File: src/rtl/mem_stage_pkg.sv
// Shared types and constants for the memory-access stage.
//   state_e      : stage FSM state
//   F3_*         : load/store funct3 encodings
//   MASK_*       : byte-strobe masks per access size
//   size_mask()  : strobe mask for a size code
//   low_mask()   : address bits below the natural alignment of a size code
package mem_stage_pkg;

  localparam int unsigned XLEN   = 64;
  localparam int unsigned STRB_W = 8;
  localparam int unsigned CNT_W  = 8;

  typedef enum logic [1:0] {
    ST_IDLE = 2'd0,
    ST_REQ  = 2'd1,
    ST_WAIT = 2'd2,
    ST_RESP = 2'd3
  } state_e;

  localparam logic [2:0] F3_LB  = 3'b000;
  localparam logic [2:0] F3_LH  = 3'b001;
  localparam logic [2:0] F3_LW  = 3'b010;
  localparam logic [2:0] F3_LD  = 3'b011;
  localparam logic [2:0] F3_LBU = 3'b100;
  localparam logic [2:0] F3_LHU = 3'b101;
  localparam logic [2:0] F3_LWU = 3'b110;

  localparam logic [2:0] F3_SB  = 3'b000;
  localparam logic [2:0] F3_SH  = 3'b001;
  localparam logic [2:0] F3_SW  = 3'b010;
  localparam logic [2:0] F3_SD  = 3'b011;

  localparam logic [STRB_W-1:0] MASK_B = 8'h01;
  localparam logic [STRB_W-1:0] MASK_H = 8'h03;
  localparam logic [STRB_W-1:0] MASK_W = 8'h0F;
  localparam logic [STRB_W-1:0] MASK_D = 8'hFF;

  function automatic logic [STRB_W-1:0] size_mask(input logic [1:0] sz);
    case (sz)
      2'd0:    return MASK_B;
      2'd1:    return MASK_H;
      2'd2:    return MASK_W;
      default: return MASK_D;
    endcase
  endfunction

  function automatic logic [2:0] low_mask(input logic [1:0] sz);
    case (sz)
      2'd0:    return 3'b000;
      2'd1:    return 3'b001;
      2'd2:    return 3'b011;
      default: return 3'b111;
    endcase
  endfunction

endpackage

File: src/rtl/mem_access_stage_load_align.sv
// load_align: selects the addressed lane of a read doubleword and
// sign- or zero-extends it according to the load funct3.
//   rdata     in  64 : doubleword returned by data memory
//   addr_lo   in  3  : byte offset of the access within the doubleword
//   funct3    in  3  : load size/signedness
//   load_data out 64 : extended load value (0 for an unused code)
module load_align
  import mem_stage_pkg::*;
(
  input  logic [XLEN-1:0] rdata,
  input  logic [2:0]      addr_lo,
  input  logic [2:0]      funct3,
  output logic [XLEN-1:0] load_data
);

  logic [XLEN-1:0] lane;

  // Shift the addressed byte down to bit 0, then extend.
  always_comb begin
    lane      = rdata >> {addr_lo, 3'b000};
    load_data = '0;
    case (funct3)
      F3_LB:   load_data = {{56{lane[7]}},  lane[7:0]};
      F3_LH:   load_data = {{48{lane[15]}}, lane[15:0]};
      F3_LW:   load_data = {{32{lane[31]}}, lane[31:0]};
      F3_LD:   load_data = lane;
      F3_LBU:  load_data = {56'd0, lane[7:0]};
      F3_LHU:  load_data = {48'd0, lane[15:0]};
      F3_LWU:  load_data = {32'd0, lane[31:0]};
      default: load_data = '0;
    endcase
  end

endmodule

File: src/rtl/mem_access_stage.sv
// mem_access_stage: memory-access stage of the SEQ RV64 core.
// Takes the ALU result as effective address and rd2 as store data, runs a
// req/gnt/rvalid handshake with data memory, aligns store lanes and
// extends loads, and returns the write-back value over valid/ready.
// Non-memory instructions pass alu_result through with one cycle latency.
//   MAX_WAIT            : cycles allowed in REQ+WAIT before a bus timeout
//   clk, rst_n          : clock, synchronous active-low reset
//   in_valid/in_ready   : upstream handshake (ready only in IDLE)
//   mem_read/mem_write  : load / store flags (store wins if both)
//   funct3              : access size and signedness
//   alu_result, rd2     : effective address / pass-through value, store data
//   dmem_*              : data-memory request/grant/response interface
//   out_valid/out_ready : downstream handshake
//   out_data, out_err   : write-back value, error (illegal/misaligned/timeout)
// Build option: MEM_MISALIGN_TRAP_EN makes non-naturally-aligned accesses
// an error; otherwise the low address bits are aligned down silently.
module mem_access_stage
  import mem_stage_pkg::*;
#(
  parameter int unsigned MAX_WAIT = 255
) (
  input  logic              clk,
  input  logic              rst_n,
  input  logic              in_valid,
  output logic              in_ready,
  input  logic              mem_read,
  input  logic              mem_write,
  input  logic [2:0]        funct3,
  input  logic [XLEN-1:0]   alu_result,
  input  logic [XLEN-1:0]   rd2,
  output logic              dmem_req,
  output logic              dmem_we,
  output logic [XLEN-1:0]   dmem_addr,
  output logic [XLEN-1:0]   dmem_wdata,
  output logic [STRB_W-1:0] dmem_wstrb,
  input  logic              dmem_gnt,
  input  logic              dmem_rvalid,
  input  logic [XLEN-1:0]   dmem_rdata,
  output logic              out_valid,
  input  logic              out_ready,
  output logic [XLEN-1:0]   out_data,
  output logic              out_err
);

  state_e              state_q, state_d;
  logic [CNT_W-1:0]    cnt_q, cnt_d, cnt_inc;
  logic [XLEN-1:0]     addr_q, addr_d;
  logic [XLEN-1:0]     wdata_q, wdata_d;
  logic [STRB_W-1:0]   wstrb_q, wstrb_d;
  logic [2:0]          f3_q, f3_d;
  logic [2:0]          off_q, off_d;
  logic                wr_q, wr_d;
  logic                in_ready_q, in_ready_d;
  logic                dmem_req_q, dmem_req_d;
  logic                dmem_we_q, dmem_we_d;
  logic                out_valid_q, out_valid_d;
  logic [XLEN-1:0]     out_data_q, out_data_d;
  logic                out_err_q, out_err_d;

  logic [XLEN-1:0]     load_data, resp_data;
  logic                is_mem, is_store, legal, misalign, timeout;
  logic [2:0]          low, in_off;

  load_align u_load_align (
    .rdata     (dmem_rdata),
    .addr_lo   (off_q),
    .funct3    (f3_q),
    .load_data (load_data)
  );

  // Decode the incoming instruction; the lane offset is always aligned down.
  always_comb begin
    is_store = mem_write;
    is_mem   = mem_read | mem_write;
    low      = low_mask(funct3[1:0]);
    legal    = is_store ? ~funct3[2] : (funct3 != 3'b111);
    in_off   = alu_result[2:0] & ~low;
`ifdef MEM_MISALIGN_TRAP_EN
    misalign = (alu_result[2:0] & low) != 3'b000;
`else
    misalign = 1'b0;
`endif
  end

  assign cnt_inc   = cnt_q + CNT_W'(1);
  assign timeout   = (cnt_inc == CNT_W'(MAX_WAIT));
  assign resp_data = wr_q ? '0 : load_data;

  // Next-state and next-output logic.
  always_comb begin
    state_d    = state_q;
    cnt_d      = cnt_q;
    addr_d     = addr_q;
    wdata_d    = wdata_q;
    wstrb_d    = wstrb_q;
    f3_d       = f3_q;
    off_d      = off_q;
    wr_d       = wr_q;
    out_data_d = out_data_q;
    out_err_d  = out_err_q;

    case (state_q)
      ST_IDLE: begin
        if (in_valid) begin
          addr_d  = {alu_result[XLEN-1:3], 3'b000};
          f3_d    = funct3;
          off_d   = in_off;
          wr_d    = is_store;
          wstrb_d = is_store ? STRB_W'(size_mask(funct3[1:0]) << in_off) : '0;
          wdata_d = is_store ? (rd2 << {in_off, 3'b000}) : '0;
          if (!is_mem) begin
            state_d    = ST_RESP;
            out_data_d = alu_result;
            out_err_d  = 1'b0;
          end else if (!legal || misalign) begin
            state_d    = ST_RESP;
            out_data_d = '0;
            out_err_d  = 1'b1;
          end else begin
            state_d = ST_REQ;
            cnt_d   = '0;
          end
        end
      end
      ST_REQ: begin
        cnt_d = cnt_inc;
        // A response arriving with the grant completes in one step.
        if (dmem_gnt && dmem_rvalid) begin
          state_d    = ST_RESP;
          out_data_d = resp_data;
          out_err_d  = 1'b0;
        end else if (dmem_gnt) begin
          state_d = ST_WAIT;
        end else if (timeout) begin
          state_d    = ST_RESP;
          out_data_d = '0;
          out_err_d  = 1'b1;
        end
      end
      ST_WAIT: begin
        cnt_d = cnt_inc;
        if (dmem_rvalid) begin
          state_d    = ST_RESP;
          out_data_d = resp_data;
          out_err_d  = 1'b0;
        end else if (timeout) begin
          state_d    = ST_RESP;
          out_data_d = '0;
          out_err_d  = 1'b1;
        end
      end
      ST_RESP: begin
        if (out_ready) begin
          state_d    = ST_IDLE;
          out_data_d = '0;
          out_err_d  = 1'b0;
        end
      end
      default: state_d = ST_IDLE;
    endcase

    in_ready_d  = (state_d == ST_IDLE);
    dmem_req_d  = (state_d == ST_REQ);
    dmem_we_d   = (state_d == ST_REQ) && wr_d;
    out_valid_d = (state_d == ST_RESP);
  end

  // State and output registers.
  always_ff @(posedge clk) begin
    if (!rst_n) begin
      state_q     <= ST_IDLE;
      cnt_q       <= '0;
      addr_q      <= '0;
      wdata_q     <= '0;
      wstrb_q     <= '0;
      f3_q        <= '0;
      off_q       <= '0;
      wr_q        <= 1'b0;
      in_ready_q  <= 1'b1;
      dmem_req_q  <= 1'b0;
      dmem_we_q   <= 1'b0;
      out_valid_q <= 1'b0;
      out_data_q  <= '0;
      out_err_q   <= 1'b0;
    end else begin
      state_q     <= state_d;
      cnt_q       <= cnt_d;
      addr_q      <= addr_d;
      wdata_q     <= wdata_d;
      wstrb_q     <= wstrb_d;
      f3_q        <= f3_d;
      off_q       <= off_d;
      wr_q        <= wr_d;
      in_ready_q  <= in_ready_d;
      dmem_req_q  <= dmem_req_d;
      dmem_we_q   <= dmem_we_d;
      out_valid_q <= out_valid_d;
      out_data_q  <= out_data_d;
      out_err_q   <= out_err_d;
    end
  end

  assign in_ready   = in_ready_q;
  assign dmem_req   = dmem_req_q;
  assign dmem_we    = dmem_we_q;
  assign dmem_addr  = addr_q;
  assign dmem_wdata = wdata_q;
  assign dmem_wstrb = wstrb_q;
  assign out_valid  = out_valid_q;
  assign out_data   = out_data_q;
  assign out_err    = out_err_q;

endmodule

File: config.mk
export PLATFORM = ihp-sg13g2
export DESIGN_NAME = mem_access_stage
export DESIGN_NICKNAME = d
export VERILOG_FILES = /design/src/rtl/mem_stage_pkg.sv /design/src/rtl/mem_access_stage_load_align.sv /design/src/rtl/mem_access_stage.sv
export SDC_FILE = /design/constraint.sdc
export NUM_CORES = 1
export LEC_CHECK = 0
export BUFFER_PORTS_ARGS = -buffer_cell sg13g2_buf_2
export CAP_MARGIN = 20
export CORE_MARGIN = 20
export CORE_UTILIZATION = 55
export CTS_CLUSTER_SIZE = 8
export DETAILED_ROUTE_END_ITERATION = 12
export GPL_TIMING_DRIVEN = 1
export PLACE_DENSITY = 0.93
export SYNTH_ARGS = -nofsm -noshare
export SYNTH_HDL_FRONTEND = slang
export SYNTH_HIERARCHICAL = 1
export SYNTH_SLANG_ARGS = --single-unit
File: constraint.sdc
create_clock -name clk -period 2.3 [get_ports clk]
set_input_delay 0.23 -clock clk [delete_from_list [all_inputs] [get_ports clk]]
set_output_delay 0.23 -clock clk [all_outputs]
set_load 0.05 [all_outputs]
==> results of run 1 <==
-- report_power, final --
group	internal [mW]	switching, mW	total, mW
clock	1.98	1.12	3.10
combinational	0.796	1.55	2.35
sequential	5.50	0.112	5.61
-- through the flow --
stage | total power [mW] | util | std cells | hold WS, ns
2_1_floorplan | 7.17 | - | 1789 | 0.276
6_report | 11.1 | 0.718 | 2262 | 0.108
3_3_place_gp | 7.84 | 0.685 | 2228 | 0.270
3_5_place_dp | 7.91 | 0.685 | 2228 | 0.273
4_1_cts | 11.0 | 0.718 | 2262 | 0.0821
5_1_grt | 11.3 | 0.718 | 2262 | 0.0790
-- worst min-delay path, delay by kind of cell --
family                 cells  cell delay [ns]
buffers and inverters      1             0.06
AO/OA/AOI/OAI              1             0.05
AND/OR/NAND/NOR            1             0.03
-- per-layer routing --
layer   share of wire  up-vias  routed length (um)
Metal5         0.0061        -                 496
Metal4           0.12       80                9550
Metal1              -     6966                   -
Metal3           0.41     1331               33400
Metal2           0.47     7303               37900
-- area by class of cell --
cell class,count,share of cell area
Clock buffer,34,0.0450
Inverter,56,0.00957
Multi-Input combinational cell,1126,0.394
Sequential cell,219,0.337
Tie cell,222,0.0506
Timing Repair Buffer,605,0.164
-- cells in the final DEF (no fill, tap or decap), types with 3 or more instances in the layout --
cell type and instances:
buf_2 418, nand2_1 230, dfrbpq_1 219, tiehi 219
buf_1 180, a22oi_1 156, o21ai_1 153, a21oi_1 147
mux2_1 82, nor2_1 60, inv_1 56, mux4_1 49
nand3b_1 45, nand3_1 39, nor2b_1 34, or2_1 33
buf_16 29, and2_1 25, nand2b_1 16, a21o_1 12
a221oi_1 11, buf_8 9, nor3_1 7, nor4_2 5
nand4_1 4, and3_1 3, tielo 3, buf_4 3
-- worst paths after layout --
path	startpoint	to	slack, ns	cells after the start
max	off_q[0]	out_data[5]	0.10	11
min	alu_result[25]	dmem_addr[25]	0.11	3
max reg2reg	off_q[0]	out_data[5]	0.10	11
min reg2reg	out_err	out_err	0.29	2
-- cells by family (layout without fill, tap and decap cells) --
group | Yosys count | in the layout | synth area share
other | 2 | 222 | 0.000577
buffers and inverters | 222 | 695 | 0.0744
DFF | 219 | 219 | 0.426
and+or+nand+nor | 512 | 512 | 0.175
AOI/OAI and AO/OA | 479 | 479 | 0.188
xor gates and xnor gates | 4 | 4 | 0.00231
muxes | 131 | 131 | 0.133
-- state kept, by name, indices dropped and copies added, names as in the netlist, 2 cells and up --
register and count:
dmem_wdata 64, out_data 64, dmem_addr 61, cnt_q 8, dmem_wstrb 8, f3_q 3
off_q 3, state_q 2
==> reports/metrics.yaml, run 1 <==
rsz0062_at_grt: "false"
cts_setup_buffers: 0
drive_gt1_frac: 0.207
ys_ff_latch: 219
final_net_count: 2466
synthTopCellsByArea: "dfrbpq_1 43%, mux4_1 7.4%, a22oi_1 6.7%"
wl_per_cell_um: 36.0
yosysTopAreaCellShare: 0.426
vias: 15700
coreArea_um2: 44400
outcome: "finished clean"
synthTopCellsByCount: "230 x nand2_1, 219 x dfrbpq_1, 156 x a22oi_1"
cts_tree: "done"
tns_ns: 0
crit_buf_inv: 4
post-place-ws_ns: 0.187
grt_max_degree: 9
slowest_delay_ns: 0.29
synthFlopType: "dfrbpq_1"
seq_area_um2: 10700
initial_core_util: 0.567
critPathSlowestCell: "buf_1"
top_usage_layer: "Metal2"
drc: 0
hold_viol: 0
areaGrowthSynthToFinish_pct: 26.6
arrival_ns: 2.39
tap_cells: 0
skew_ns: 0.0125
gp_congestion: 0.636
endpoint_kind: "flip-flop"
grtUsagemetal4: 0.0200
setup_slack_ns: 0.103
critPathTopFamily: "buffers and inverters"
metal2_usage: 0.403
leakagePower_nw: 1010
syn-mean-instance-area_um2: 16.0
cp_max_fo: 8
cts_resized: 0
cp_cell_sequence: "buf_1 -> buf_1 -> buf_1 -> buf_1 -> mux2_1 -> and2_1 -> o21ai_1 -> a21oi_1 -> a22oi_1 -> nand3b_1 -> o21ai_1"
drv_fanout: 0
grt.total_usage: 0.159
die_area_um2: 64500
totalWireLength_mm: 81.3
postRouteAntennaNets: 0
grt.metal3_usage: 0.233
viasPerCell: 6.93
startpoint_type: "flip-flop"
grt_pass1_wl_mm: 117
ir_drop_mv: 9.23
syn_inst: 1569
first_pass_iters: 6
insertion_delay_ns: 0.31
mappedNetlistArea_um2: 25200
cp_data_required_time_ns: 2.49
setup_viol: 0
timing.critical_path.mode_cell: "buf_1"
htree_levels: 2
fmax_mhz: 455
chipHeight_um: 254
multiInputGateArea_um2: 12600
drtIter0Drc: 1619
tightest_slew_ns: 0.554
gr-total-overflow: 0
final-max-slew-violation-count: 0
hp-class: "input port to flip-flop"
cts_max_path_buffers: 3
placed_area_um2: 30400
pwr_density_cell_nw_per_um2: 347
path_class: "flip-flop to flip-flop"
antenna_found_initial: 0
maxCapViolCount: 0
cts.clk_slew.worst_paths_ns: 0.03
yosysTopAreaCell: "dfrbpq_1"
cts.sinks: 219
dp_hpwl_mm: 67.1
port-buffer-count: 404
yosys.cell_count.top_type: "nand2_1"
numCtsBuffers: 33
root_buffer: "buf_8"
num_io_pins: 408
ys_warn_count: 4
num_antenna_cells: 0
synth_cell_types: 36
fill_cells: 1953
rows: 55
chipWidth_um: 254
timing.final.crit_share: 0.955
slew_headroom: 0.779
ctsHoldBuffers: 0
final.min_clock_period_ns: 2.20
grt_pass1_vias: 14600
design_area_um2: 31900
ys_seq_area_frac: 0.426
(Power assumes the default switching activity.)
==> inputs of run 2 (changes only) <==
CORE_MARGIN = unset   (was 20)
SETUP_SLACK_MARGIN = 0.3   (was unset)
==> run 2 against run 1 <==
  * Sequential share of layout area hardly changed
  * Maximum frequency increased by 16%
  * Combinational power hardly changed
  * Critical path type unchanged
==> reports/metrics.yaml, run 2 (synthesis results as in run 1) <==
outcome: "finished clean"  # unchanged
ff2ff_setup_slack_ns: 0.40  # was 0.10 ns
cts_tree: "done"  # unchanged
crit_start: "off_q[2]"  # was off_q[0]
maxCapViolCount: 0  # unchanged
die_area_um2: 62000  # was 64500 um^2
drive_gt1_frac: 0.209  # was 0.207
dp_hpwl_mm: 65.2  # was 67.1 mm
critPathSlowestCell: "a21o_2"  # was buf_1
grt.total_usage: 0.162  # was 0.159
wl_per_cell_um: 35.1  # was 36.0 um
hp-class: "input port to flip-flop"  # unchanged
leakagePower_nw: 1060  # was 1010 nW
chipHeight_um: 249  # was 254 um
cts_max_path_buffers: 3  # unchanged
timing.final.crit_share: 0.824  # was 0.955
slew_headroom: 0.778  # was 0.779
r2r-end: "out_data[56]"  # was out_data[5]
path_class: "flip-flop to flip-flop"  # unchanged
cp_data_required_time_ns: 2.49  # about the same
port-buffer-count: 404  # unchanged
htree_levels: 2  # unchanged
grt_pass1_vias: 14700  # was 14600
p_int_mw: 8.27  # about the same
switching_share: 0.252  # about the same
initial_core_util: 0.557  # was 0.567
hold_viol: 0  # unchanged
hold_start: "alu_result[45]"  # was alu_result[25]
setup_viol: 0  # unchanged
mostFrequentLayoutCells: "423 x buf_2, 230 x nand2_1, 219 x tiehi"  # was 418 x buf_2, 230 x nand2_1, 219 x dfrbpq_1, 219 x tiehi, 180 x buf_1
tns_ns: 0  # unchanged
drv_fanout: 0  # unchanged
totalWireLength_mm: 79.5  # was 81.3 mm
vias: 15500  # was 15700
endpoint_kind: "flip-flop"  # unchanged
final_net_count: 2470  # was 2466
setup_slack_ns: 0.404  # was 0.103 ns
root_buffer: "buf_8"  # unchanged
tap_cells: 0  # unchanged
coreArea_um2: 45200  # was 44400 um^2
final.min_clock_period_ns: 1.90  # was 2.20 ns
areaGrowthSynthToFinish_pct: 26.6  # about the same
cp_num_cells: 12  # was 11
postRouteAntennaNets: 0  # unchanged
chipWidth_um: 249  # was 254 um
viasPerCell: 6.82  # was 6.93
startpoint_type: "flip-flop"  # unchanged
numCtsBuffers: 33  # unchanged
cts.clk_slew.worst_paths_ns: 0.03  # about the same
drc: 0  # unchanged
arrival_ns: 2.08  # was 2.39 ns
rows: 56  # was 55
p_seq_frac: 0.507  # about the same
crit_buf_inv: 3  # was 4
slowest_delay_ns: 0.22  # was 0.29 ns
p_switching_mw: 2.79  # was 2.78 mW
fin_util: 0.705  # was 0.718
rsz0062_at_grt: "false"  # unchanged
ir_drop_mv: 7.25  # was 9.23 mV
grt_max_degree: 9  # unchanged
fmax_mhz: 528  # was 455 MHz
tightest_slew_ns: 0.557  # was 0.554 ns
clkPwrFrac: 0.282  # was 0.280
gr-total-overflow: 0  # unchanged
endpoint: "out_data[56]"  # was out_data[5]
cp_cell_sequence: "buf_1 -> buf_2 -> nor2b_1 -> a22oi_1 -> a21o_2 -> buf_2 -> nand3_1 -> nor2b_1 -> o21ai_1 -> a21oi_1 -> o21ai_1 -> a21oi_1"  # was buf_1 -> buf_1 -> buf_1 -> buf_1 -> mux2_1 -> and2_1 -> o21ai_1 -> a21oi_1 -> a22oi_1 -> nand3b_1 -> o21ai_1
num_io_pins: 408  # unchanged
grt_pass1_wl_mm: 115  # was 117 mm
final-max-slew-violation-count: 0  # unchanged
cts.sinks: 219  # unchanged
combPwrFrac: 0.210  # was 0.212
post-place-ws_ns: 0.164  # was 0.187 ns
first_pass_iters: 5  # was 6
final_common_cell: "buf_2"  # unchanged
num_antenna_cells: 0  # unchanged
worstRegToRegCells: 12  # was 11
insertion_delay_ns: 0.31  # about the same
pwr_density_cell_nw_per_um2: 347  # about the same
skew_ns: 0.00793  # was 0.0125 ns
antenna_found_initial: 0  # unchanged
cp_max_fo: 8  # unchanged
drtIter0Drc: 1698  # was 1619
gp_congestion: 0.621  # was 0.636
critPathTopFamily: "compound AO/OA/AOI/OAI gates"  # was buffers and inverters
r2r-start: "off_q[2]"  # was off_q[0]
[run 2: cell types whose count changed in the layout (fill, tap and decap cells not counted)]
cell and change:
buf_8 -2, dfrbpq_2 +1, inv_2 +1, buf_4 -1, buf_1 +2, a21o_1 -1, buf_2 +5, a21o_2 +1
inv_1 -1, dfrbpq_1 -1
[run 2: power by group through the flow]
stage,clock [mW],combinational [mW],sequential [mW]
finish,3.12,2.32,5.61
global route,3.25,2.46,5.62
detailed placement,0,2.22,5.64
global placement,0,2.15,5.63
floorplan,0,1.18,5.99
CTS,3.11,2.25,5.60
[run 2: metrics by stage]
step                      instance area, um^2  instances  hold WS (ns)  power [mW]
after floorplan                         26800       1789         0.276        7.17
after global placement                  30400       2230         0.270        7.78
after detailed placement                30400       2230         0.277        7.87
after CTS                               31800       2266        0.0784        11.0
after global routing                    31900       2266        0.0811        11.3
final                                   31900       2266         0.112        11.1
[run 2: worst min-delay path by stage]
| stage | to | slack (ns) | cells after the start |
|---|---|---|---|
| floorplan | f3_q[1] | 0.28 | 2 |
| global placement | dmem_wdata[63] | 0.27 | 2 |
| detailed placement | dmem_wdata[60] | 0.28 | 2 |
| CTS | dmem_addr[44] | 0.08 | 3 |
| global route | dmem_addr[59] | 0.08 | 3 |
| finish | dmem_addr[45] | 0.11 | 3 |
[run 2: worst register-to-register path, stage by stage (launching register included)]
cell,delay (ns)
dfrbpq_1,0.20
buf_1,0.18
buf_2,0.17
nor2b_1,0.06
a22oi_1,0.13
a21o_2,0.22
buf_2,0.15
nand3_1,0.14
nor2b_1,0.12
o21ai_1,0.11
a21oi_1,0.10
o21ai_1,0.11
a21oi_1,0.08
[run 2: final cells by class]
class | count | area (um^2)
Fill cell | 2023 | 13300
Sequential cell | 219 | 10700
Clock buffer | 34 | 1430
Tie cell | 222 | 1610
Timing Repair Buffer | 609 | 5230
Multi-Input combinational cell | 1126 | 12600
Inverter | 56 | 307
[run 2: repair_timing]
item	4_1_cts	5_1_grt
endpoints found under the setup margin	34	38
hold buffers	0	0
setup buffers	2	0
gates resized for setup	1	14
pin swaps	1	0
[run 2: metal layers]
| layer | part of all wire | GRT usage | routed length, um |
|---|---|---|---|
| Metal5 | 0.0033 | 0 | 266 |
| Metal2 | 0.47 | 0.405 | 37400 |
| Metal3 | 0.41 | 0.236 | 32800 |
| Metal4 | 0.11 | 0.0280 | 9060 |
==> inputs of run 3 (changes only) <==
CORE_UTILIZATION = 50   (was 55)
PLACE_DENSITY = 0.9   (was 0.93)
clock period = 1.6 ns   (was 2.3 ns; I/O delays follow)
==> run 3 against run 2 <==
  * The flow now finishes with violations (setup timing)
  * Flip-flop and latch count is the same
  * Combinational power grew 70%
  * Die area grew 8.6%
  * Setup slack lost 0.66 ns
  * Power grew 49%
  * Cell count grew 6.0%
  * Non-clock buffer count grew 136
  * Critical path depth is the same
  * Clock skew grew 0.0042 ns
  * Core utilization shrank 1.1 points
  * First-iteration DRC count grew 25%
  * Largest cell class unchanged
==> reports/metrics.yaml, run 3 (synthesis results as in run 1) <==
htree_levels: 2  # unchanged
worstRegToRegCells: 12  # unchanged
path_class: "flip-flop to flip-flop"  # unchanged
drv_fanout: 0  # unchanged
chipWidth_um: 259  # was 249 um
numCtsBuffers: 33  # unchanged
critPathSlowestCell: "dfrbpq_2"  # was a21o_2
postRouteAntennaNets: 0  # unchanged
initial_core_util: 0.513  # was 0.557
grt_max_degree: 9  # unchanged
cts_max_path_buffers: 3  # unchanged
drc: 0  # unchanged
ctsHoldBuffers: 0  # unchanged
hold_viol: 0  # unchanged
wl_per_cell_um: 35.6  # was 35.1 um
final_common_cell: "buf_2"  # unchanged
cts_tree: "done"  # unchanged
timing.final.crit_share: 1.16  # was 0.824
areaGrowthSynthToFinish_pct: 35.1  # was 26.6%
chipHeight_um: 259  # was 249 um
cp_max_fo: 8  # unchanged
arrival_ns: 2.01  # was 2.08 ns
totalWireLength_mm: 85.5  # was 79.5 mm
mostFrequentLayoutCells: "468 x buf_2, 222 x nand2_1, 219 x tiehi, 219 x buf_1, 214 x dfrbpq_1"  # was 423 x buf_2, 230 x nand2_1, 219 x tiehi
critPathTopFamily: "compound AO/OA/AOI/OAI gates"  # unchanged
num_io_pins: 408  # unchanged
endpoint_kind: "flip-flop"  # unchanged
first_pass_iters: 5  # unchanged
drive_gt1_frac: 0.255  # was 0.209
rsz0062_at_grt: "true"  # was false
cts.sinks: 219  # unchanged
startpoint_type: "flip-flop"  # unchanged
hp-class: "input port to flip-flop"  # unchanged
die_area_um2: 67300  # was 62000 um^2
root_buffer: "buf_8"  # unchanged
viasPerCell: 6.82  # about the same
grt_pass1_wl_mm: 119  # was 115 mm
cts.clk_slew.worst_paths_ns: 0.03  # about the same
setup_viol: 48  # was 0
tightest_slew_ns: 0.413  # was 0.557 ns
final_net_count: 2606  # was 2470
port-buffer-count: 404  # unchanged
setup_slack_ns: -0.253  # was 0.404 ns
ir_drop_mv: 12.2  # was 7.25 mV
fin_util: 0.693  # was 0.705
leakagePower_nw: 1230  # was 1060 nW
fmax_mhz: 540  # was 528 MHz
coreArea_um2: 49000  # was 45200 um^2
antenna_found_initial: 0  # unchanged
final.min_clock_period_ns: 1.85  # was 1.90 ns
gr-total-overflow: 0  # unchanged
grt_pass1_vias: 15000  # was 14700
hold_depth: 3  # unchanged
violations: "setup timing"
crit_buf_inv: 3  # unchanged
cp_num_cells: 12  # unchanged
gp_congestion: 0.629  # was 0.621
maxCapViolCount: 0  # unchanged
final-max-slew-violation-count: 0  # unchanged
cp_cell_sequence: "buf_2 -> buf_8 -> buf_8 -> mux2_1 -> a22oi_1 -> o21ai_1 -> a21o_1 -> nor2b_2 -> o21ai_1 -> a21oi_2 -> o21ai_1 -> a21oi_1"  # was buf_1 -> buf_2 -> nor2b_1 -> a22oi_1 -> a21o_2 -> buf_2 -> nand3_1 -> nor2b_1 -> o21ai_1 -> a21oi_1 -> o21ai_1 -> a21oi_1
dp_hpwl_mm: 66.2  # was 65.2 mm
tap_cells: 0  # unchanged
skew_ns: 0.0121  # was 0.00793 ns
num_antenna_cells: 0  # unchanged
slew_headroom: 0.835  # was 0.778
cp_data_required_time_ns: 1.76  # was 2.49 ns
grt.total_usage: 0.154  # was 0.162
post-place-ws_ns: -0.0869  # was 0.164 ns
insertion_delay_ns: 0.31  # about the same
outcome: "complete, but fails checks"  # was finished clean
pwr_density_cell_nw_per_um2: 485  # was 347 nW/um^2
slowest_delay_ns: 0.20  # was 0.22 ns
timing.critical_path.mode_cell: "o21ai_1"
vias: 16400  # was 15500
rows: 58  # was 56
drtIter0Drc: 2128  # was 1698
## run 3: cell count changes in the layout (fill, tap and decap cells not counted), sizes merged
cell	before	now
buf	643	779
## run 3: routing by layer
layer / GRT usage / routed length, um / vias up
Metal1: - / - / 7259
Metal2: 0.384 / 39100 / 7556
Metal3: 0.222 / 34200 / 1476
Metal4: 0.0276 / 11900 / 92
Metal5: 0 / 347 / -
## run 3: final cells by class
type	count	area, um^2
flip-flops and latches	219	10700
tie cells	222	1610
clock buffers	34	1430
multi-input cells	1126	12700
inverters	56	308
repair buffers	745	7220
fillers	2081	15000
## run 3: report_power, final
group          switching [mW]  total (mW)  internal [mW]
combinational            2.40        3.94           1.54
sequential              0.163        8.07           7.91
clock                    1.63        4.48           2.85
## run 3: what timing repair did
item                       4_1_cts  5_1_grt
cloned                           0        0
resized for setup               89       60
setup buffers                   35       29
pin swaps                       43       47
setup endpoints to repair      179      164
## run 3: worst reg2reg max path: stages, from the launching register on
cell      delay, ns
dfrbpq_2       0.20
buf_2          0.09
buf_8          0.08
buf_8          0.09
mux2_1         0.19
a22oi_1        0.14
o21ai_1        0.09
a21o_1         0.15
nor2b_2        0.09
o21ai_1        0.15
a21oi_2        0.09
o21ai_1        0.19
a21oi_1        0.16
## run 3: final timing paths
| path | start | endpoint | slack (ns) |
|---|---|---|---|
| max | off_q[0] | out_data[9] | -0.25 |
| min | alu_result[32] | dmem_addr[32] | 0.03 |
| max reg2reg | off_q[0] | out_data[9] | -0.25 |
| min reg2reg | dmem_wdata[16] | dmem_wdata[16] | 0.28 |
## run 3: metrics by stage
stage	TNS (ns)	cells	hold WS [ns]	cell area (um^2)	total power [mW]
after floorplan	-0.110	1789	0.266	26800	10.3
after global routing	-6.87	2402	0.00945	34000	16.9
final	-3.31	2402	0.0304	34000	16.5
after detailed placement	-1.57	2304	0.277	31300	11.5
after global placement	-0.0953	2304	0.271	31300	11.4
after CTS	-0.288	2373	0.00495	33400	16.1
